[config.mk]
export PLATFORM = asap7
export DESIGN_NAME = arbitro_rr
export DESIGN_NICKNAME = d
export VERILOG_FILES = /design/src/rtl/arbitro_rr.sv
export SDC_FILE = /design/constraint.sdc
export NUM_CORES = 1
export LEC_CHECK = 0
export BUFFER_PORTS_ARGS = -buffer_cell BUFx2_ASAP7_75t_R
export CORE_AREA = 1 1 8.2 8.4
export CORNER = WC
export CTS_CLUSTER_SIZE = 8
export DETAILED_ROUTE_END_ITERATION = 8
export DIE_AREA = 0 0 9.2 9.4
export PLACE_DENSITY = 0.87
export SYNTH_ARGS = -nofsm -noshare
export SYNTH_HDL_FRONTEND = slang
export SYNTH_SLANG_ARGS = --single-unit
[constraint.sdc]
# times in ps, capacitances in fF
create_clock -name clk -period 800 [get_ports clk]
set_input_delay 40 -clock clk [delete_from_list [all_inputs] [get_ports clk]]
set_output_delay 40 -clock clk [all_outputs]
set_load 0.5 [all_outputs]
[src/rtl/arbitro_rr.sv]
// Round-robin arbiter for 8 requesters sharing one 3-to-8 select stage.
// Registered idx/en/gnt, per-grant hold limit with timeout pulse, rotating priority.
module arbitro_rr #(
  parameter int N        = 8,
  parameter int IW       = 3,
  parameter int MAX_HOLD = 16
) (
  input  logic          clk,
  input  logic          rst,
  input  logic [N-1:0]  req,
  input  logic          rel,
  output logic [N-1:0]  gnt,
  output logic [IW-1:0] idx,
  output logic          en,
  output logic          tmo
);

  typedef enum logic {
    ST_IDLE  = 1'b0,
    ST_GRANT = 1'b1
  } state_t;

  localparam logic [7:0] CNT_LAST = 8'(MAX_HOLD - 1);

  state_t        state_q, state_d;
  logic [IW-1:0] ptr_q, ptr_d;
  logic [7:0]    cnt_q, cnt_d;
  logic [IW-1:0] idx_q, idx_d;
  logic [N-1:0]  gnt_q, gnt_d;
  logic          en_q, en_d;
  logic          tmo_q, tmo_d;

  // Requests rotated so that bit 0 is the requester at the priority pointer.
  logic [N-1:0]  req_rot;
  logic [IW-1:0] win_off;
  logic [IW-1:0] win_idx;
  logic          any_req;

  genvar gi;
  generate
    for (gi = 0; gi < N; gi++) begin : g_rot
      assign req_rot[gi] = req[IW'(ptr_q + IW'(gi))];
    end
  endgenerate

  always_comb begin
    win_off = '0;
    for (int i = N - 1; i >= 0; i--) begin
      if (req_rot[i]) begin
        win_off = IW'(i);
      end
    end
  end

  assign win_idx = IW'(ptr_q + win_off);
  assign any_req = |req;

  always_comb begin
    state_d = state_q;
    ptr_d   = ptr_q;
    cnt_d   = cnt_q;
    idx_d   = idx_q;
    gnt_d   = gnt_q;
    en_d    = en_q;
    tmo_d   = 1'b0;
    unique case (state_q)
      ST_IDLE: begin
        if (any_req) begin
          idx_d   = win_idx;
          gnt_d   = N'(1) << win_idx;
          en_d    = 1'b1;
          cnt_d   = '0;
          state_d = ST_GRANT;
        end
      end
      ST_GRANT: begin
        if (rel || !req[idx_q] || (cnt_q == CNT_LAST)) begin
          // A voluntary release always wins over a coincident timeout.
          tmo_d   = !(rel || !req[idx_q]);
          gnt_d   = '0;
          en_d    = 1'b0;
          ptr_d   = IW'(idx_q + IW'(1));
          cnt_d   = '0;
          state_d = ST_IDLE;
        end else begin
          cnt_d = cnt_q + 8'd1;
        end
      end
      default: state_d = ST_IDLE;
    endcase
  end

  always_ff @(posedge clk) begin
    if (rst) begin
      state_q <= ST_IDLE;
      ptr_q   <= '0;
      cnt_q   <= '0;
      idx_q   <= '0;
      gnt_q   <= '0;
      en_q    <= 1'b0;
      tmo_q   <= 1'b0;
    end else begin
      state_q <= state_d;
      ptr_q   <= ptr_d;
      cnt_q   <= cnt_d;
      idx_q   <= idx_d;
      gnt_q   <= gnt_d;
      en_q    <= en_d;
      tmo_q   <= tmo_d;
    end
  end

  assign gnt = gnt_q;
  assign idx = idx_q;
  assign en  = en_q;
  assign tmo = tmo_q;

endmodule
==> results of run 1 <==
[placed cells by master (no fill, tap or decap), drive strengths merged, types with 4 or more instances in the layout]
cell	instances
AO21	8
NOR3	5
NOR2	9
AO32	8
OR4	6
DFFHQN	25
AND3	5
OA21	12
INV	34
NAND2	20
OR3	15
BUF	32
OA211	25
AND2	4
OR2	7
XNOR2	12
[timing repair]
action | in CTS | in global routing
resized for setup | 0 | 0
hold endpoints to repair | 4 | 0
hold buffers | 2 | 0
[metal layers]
| layer | wire length [um] | track usage [%] | up-vias |
|---|---|---|---|
| M1 | - | - | 814 |
| M2 | 172 | 14.5 | 1113 |
| M3 | 259 | 15.0 | 99 |
| M4 | 43 | 1.77 | 21 |
| M5 | 12 | 1.64 | 0 |
| M6 | 0 | 0 | 0 |
| M7 | 0 | 0 | - |
[synthesized netlist by cell type (2+ instances only)]
master     n
AND2x2     3
AND3x1     5
AND4x1     3
AO21x1     8
AO32x1     8
AOI21x1    3
BUFx12f    2
BUFx2      9
BUFx3      8
BUFx4f     2
DFFHQNx1  25
INVx1     32
INVx2      2
NAND2x1   20
NOR2x1     9
NOR3x1     5
OA211x2   25
OA21x2    12
OR2x2      7
OR3x1     15
OR4x1      6
XNOR2x1    5
XNOR2x2    7
XOR2x2     3
[per-stage QoR]
stage | area, um^2 | worst slack, ps | power (W) | hold slack, ps | cells
after CTS | 30.1 | 76.5 | 0.000164 | 10.3 | 298
after global placement | 29.3 | 100 | 0.000142 | 81.8 | 292
after detailed placement | 29.3 | 86.2 | 0.000143 | 80.4 | 292
final | 30.1 | 73.1 | 0.000164 | 11.3 | 298
after floorplan | 28.1 | 108 | 0.000140 | 55.0 | 234
after global routing | 30.1 | 46.0 | 0.000170 | 8.13 | 298
[critical path, stage by stage (launching register included)]
cell and delay (ps):
DFFHQNx1 92, BUFx2 71, NAND2x1 26, OA211x2 61, OR3x1 57, AND2x2 37
AO21x1 33, AOI221x1 51, NOR2x1 37, FAx1 41, XNOR2x2 67, XNOR2x1 33
AND3x1 55, AO32x1 41
[sequential cells by signal (all words and copies together), names as in the netlist]
register	count
cnt_q	8
en	1
gnt	8
idx	3
ptr_q	3
state_q	1
tmo	1
[worst min path at each step]
stage | from | endpoint | slack [ps]
after floorplan | rel | tmo$_SDFF_PP0_ | 55
after global placement | rel | tmo$_SDFF_PP0_ | 82
after detailed placement | rel | tmo$_SDFF_PP0_ | 80
after CTS | rel | tmo$_SDFF_PP0_ | 10
after global routing | rel | tmo$_SDFF_PP0_ | 8
final | rel | tmo$_SDFF_PP0_ | 11
[power by group]
part           internal (W)  switching (W)
logic             0.0000494      0.0000487
clock network     0.0000129     0.00000895
registers         0.0000386     0.00000556
total              0.000101      0.0000632
[layout make-up]
type,instances,area (um^2),share of cell area [%]
Clock buffer,4,0.656,2.18
Inverter,34,1.52,5.04
Multi-Input combinational cell,153,17.0,56.5
Sequential cell,25,7.29,24.2
Tap cell,54,1.57,5.24
Timing Repair Buffer,28,2.04,6.79
[logic make-up after synthesis]
| family | after synthesis | synth area share [%] |
|---|---|---|
| buffers and inverters | 56 | 13.5 |
| adder cells (fa/ha/maj) | 1 | 0.727 |
| XOR/XNOR | 15 | 8.83 |
| AND/OR/NAND/NOR | 76 | 25.9 |
| flip-flops | 25 | 26.0 |
| AO/OA/AOI/OAI | 61 | 25.1 |
==> impl_metrics.yaml, run 1 <==
grt:
  grt_pass1_wl_um: 786
  grt_max_degree: 19
  grt_pass1_vias: 1876
  track_usage_pct: 6.83
  grt_overflow: 0
synthesis:
  ys_warn_count: 1
  ys_types: 34
  synth.largest_area_cell: "DFFHQNx1"
  ys_seq_area_share_pct: 26.0
  syn_inst: 234
  ys_ff_latch: 25
  postSynthNetCount: 246
  synthTopCellsByArea: "DFFHQNx1 26%, OA211x2 10%, NAND2x1 6.2%"
  synthArstFlopShare_pct: 0
  synth.top_cell.area_share_pct: 26.0
  netlist_area_um2: 28.1
  synth_flop_cell: "DFFHQNx1"
  synth.avg_cell_area_um2: 0.120
run_status:
  outcome: "complete, no violations"
layout:
  fin_nets: 257
  diodes: 0
  utilization_pct: 57.9
  fill_cells: 286
  drive_above_1_share_pct: 38.5
  area_growth_pct: 7.17
cts:
  postCtsSetupBuffers: 0
  cts_made_buffers: 3
  clock_sinks: 25
  clockRootBuffer: "BUFx2"
  h-tree-depth: 1
  cts_tree: "done"
  cts.path.max_buffers: 2
  path_clk_slew_ps: 67
  worstSkewPairLatency_ps: 75
die:
  num_rows: 27
  coreArea_um2: 52.0
  die_y_um: 9.40
  design.die.area_um2: 86.5
  die_w_um: 9.20
  pin_count: 24
  initial_utilization_pct: 54.0
setup_path:
  crit_path_end: "gnt[1]$_SDFFE_PP0P_"
  endpoint_kind: "flop"
  critical_path.startpoint_type: "flop"
  rr_endpoint: "gnt[1]$_SDFFE_PP0P_"
  r2r_setup_slack_ps: 73
  critPathKind: "flop to flop"
  r2r_cells: 13
  r2r_start: "ptr_q[1]$_SDFFE_PP0P_"
  path_max_fanout: 18
  cp.arrival_ps: 781
  cp.required_ps: 854
  startpoint: "ptr_q[1]$_SDFFE_PP0P_"
hold_path:
  min_path_cells: 4
  hold_path.class: "input port to flop"
place:
  gp_congestion: 0.582
  dp.final_hpwl_um: 384
  port_buffers: 23
detailed_routing:
  first_pass_iters: 3
  detail-route-antenna-nets: 0
  drt-total-wl_um: 487
  route.detailed.drc: 0
  drtIter0Drc: 46
  viasPerCell: 6.87
  wl_per_cell_um: 1.63
  vias: 2047
timing:
  timing.fmax_mhz: 1380
  clock_skew_ps: 8.23
  tightest_slew_ps: 152
  rsz0062_at_grt: "no"
  setup_viol_count_final: 0
  min_period_ps: 727
  finalHoldViolCount: 0
  worst_slew_margin_rel_pct: 52.4
  maxSlewViolCount: 0
  post-route-period-util_pct: 90.9
  fin_setup_tns_ps: 0
run:
  drv_cap: 0
pwr:
  p_per_area_mw_per_mm2: 5460
  ir_drop_v: 0.00143
  leakage_nw: 340
Power figures use the tool's default switching activity.
==> inputs of run 2 (changes only) <==
--- a/config.mk
+++ b/config.mk
@@ -6,12 +6,14 @@
 export NUM_CORES = 1
 export LEC_CHECK = 0
 export BUFFER_PORTS_ARGS = -buffer_cell BUFx2_ASAP7_75t_R
-export CORE_AREA = 1 1 8.2 8.4
+export CELL_PAD_IN_SITES_DETAIL_PLACEMENT = 0
+export CELL_PAD_IN_SITES_GLOBAL_PLACEMENT = 1
+export CORE_AREA = 1 1 9 9.2
 export CORNER = WC
 export CTS_CLUSTER_SIZE = 8
 export DETAILED_ROUTE_END_ITERATION = 8
-export DIE_AREA = 0 0 9.2 9.4
-export PLACE_DENSITY = 0.87
+export DIE_AREA = 0 0 10 10.2
+export PLACE_DENSITY_LB_ADDON = 0.1
 export SYNTH_ARGS = -nofsm -noshare
 export SYNTH_HDL_FRONTEND = slang
 export SYNTH_SLANG_ARGS = --single-unit
==> run 2 against run 1 <==
  * Wire length up 5.1%
  * Clock power down 28%
  * Flip-flop and latch count unchanged
  * Largest cell class unchanged
==> impl_metrics.yaml, run 2 (synthesis gave the netlist of run 1 again) <==
place:
  gp_congestion: 0.535
  port_buffers: 23
  dp_slack_ps: 108
  dp.final_hpwl_um: 411
setup_path:
  critical_path.startpoint_type: "flop"
  r2r_setup_slack_ps: 102
  r2r_cells: 13
  cp.arrival_ps: 758
  critPathKind: "flop to flop"
  cp.required_ps: 861
  path_max_fanout: 24
  endpoint_kind: "flop"
  rr_endpoint: "gnt[1]$_SDFFE_PP0P_"
  r2r_start: "ptr_q[1]$_SDFFE_PP0P_"
grt:
  track_usage_pct: 6.34
  grtUsagem3_pct: 11.9
  grt_overflow: 0
  m2_usage_pct: 15.8
  top_usage_layer: "M2"
  grt_max_degree: 25
  grt_pass1_vias: 1786
  grtUsagem4_pct: 1.92
  grt_pass1_wl_um: 837
die:
  coreArea_um2: 64.3
  pin_count: 24
  design.die.area_um2: 102
  die_y_um: 10.2
  initial_utilization_pct: 43.7
  die_w_um: 10
  num_rows: 30
detailed_routing:
  detail-route-antenna-nets: 0
  vias: 2005
  wl_per_cell_um: 1.68
  first_pass_iters: 3
  viasPerCell: 6.60
  drt-total-wl_um: 512
  route.detailed.drc: 0
  drtIter0Drc: 75
hold_path:
  min_path_cells: 4
  hold_path.class: "input port to flop"
  min_from: "rel"
  hold_path_end: "tmo$_SDFF_PP0_"
cts:
  clock_sinks: 25
  cts_made_buffers: 3
  h-tree-depth: 1
  postCtsSetupBuffers: 0
  cts_tree: "done"
  worstSkewPairLatency_ps: 74
  clockRootBuffer: "BUFx2"
  cts.path.max_buffers: 2
  path_clk_slew_ps: 66
layout:
  area_growth_pct: 7.22
  fill_cells: 370
  diodes: 0
  final_cell_mix: "32 x INVx1, 30 x BUFx2, 25 x OA211x2, 25 x DFFHQNx1, 20 x NAND2x1"
  multi_input_area_um2: 17.0
  drive_above_1_share_pct: 38.5
  regArea_um2: 7.29
  layout_commonest_cell: "INVx1"
  fin_nets: 257
timing:
  post-route-period-util_pct: 87.2
  maxSlewViolCount: 0
  min_period_ps: 698
  rsz0062_at_grt: "no"
  timing.fmax_mhz: 1430
  tightest_slew_ps: 157
  whs_ps: 12.7
  setup_viol_count_final: 0
  setup_ws_ps: 102
  fin_setup_tns_ps: 0
  worst_slew_margin_rel_pct: 50.9
  clock_skew_ps: 8.26
  finalHoldViolCount: 0
run:
  drv_cap: 0
pwr:
  leakage_nw: 337
  ir_drop_v: 0.00122
  p_per_area_mw_per_mm2: 5280
run_status:
  outcome: "complete, no violations"
-- run 2: worst max-delay path by stage --
| stage | startpoint | endpoint | slack, ps | cells past startpoint |
|---|---|---|---|---|
| 2_1_floorplan | ptr_q[1]$_SDFFE_PP0P_ | gnt[0]$_SDFFE_PP0P_ | 108 | 14 |
| 3_3_place_gp | ptr_q[1]$_SDFFE_PP0P_ | gnt[1]$_SDFFE_PP0P_ | 112 | 13 |
| 3_5_place_dp | ptr_q[1]$_SDFFE_PP0P_ | gnt[1]$_SDFFE_PP0P_ | 108 | 13 |
| 4_1_cts | ptr_q[1]$_SDFFE_PP0P_ | gnt[1]$_SDFFE_PP0P_ | 103 | 13 |
| 5_1_grt | ptr_q[1]$_SDFFE_PP0P_ | gnt[3]$_SDFFE_PP0P_ | 78 | 13 |
| 6_report | ptr_q[1]$_SDFFE_PP0P_ | gnt[1]$_SDFFE_PP0P_ | 102 | 13 |
-- run 2: worst max-delay path, cell delays in order, from the launching register on --
cell and delay, ps:
DFFHQNx1 98, BUFx6f 48, NAND2x1 21, OA211x2 61
OR3x1 57, AND2x2 37, AO21x1 33, AOI221x1 49
NOR2x1 37, FAx1 40, XNOR2x2 66, XNOR2x1 33
AND3x1 56, AO32x1 41
-- run 2: per-layer routing --
| metal | routed length [um] | share of wire (%) |
|---|---|---|
| M7 | 0 | 0 |
| M6 | 0 | 0 |
| M5 | 10 | 2.0 |
| M4 | 41 | 8.0 |
| M3 | 231 | 45 |
| M2 | 229 | 45 |
-- run 2: power breakdown --
group	leakage (nW)	internal, W	total, W	switching (W)
clock network	7.07	0.00000716	0.0000158	0.00000860
registers	66.0	0.0000386	0.0000443	0.00000566
logic	264	0.0000498	0.0000987	0.0000486
total	337	0.0000956	0.000159	0.0000629
-- run 2: through the flow --
stage / total power (W) / instances / utilization (%) / instance area [um^2]
floorplan: 0.000140 / 234 / - / 28.1
global placement: 0.000145 / 298 / 45.9 / 29.5
detailed placement: 0.000144 / 298 / 45.9 / 29.5
CTS: 0.000160 / 304 / 46.8 / 30.1
global route: 0.000166 / 304 / 46.8 / 30.1
finish: 0.000159 / 304 / 46.8 / 30.1
-- run 2: what timing repair did --
action / 4_1_cts / 5_1_grt
gates resized for setup: 0 / 0
endpoints found under the hold margin: 2 / 0
hold buffers: 2 / 0
endpoints found under the setup margin: 0 / 0
-- run 2: final cells by class --
type | instances | share of cell area, %
inverters | 34 | 5.04
flip-flops and latches | 25 | 24.2
well taps | 60 | 5.81
clock buffers | 4 | 1.41
repair buffers | 28 | 7.03
multi-input cells | 153 | 56.5
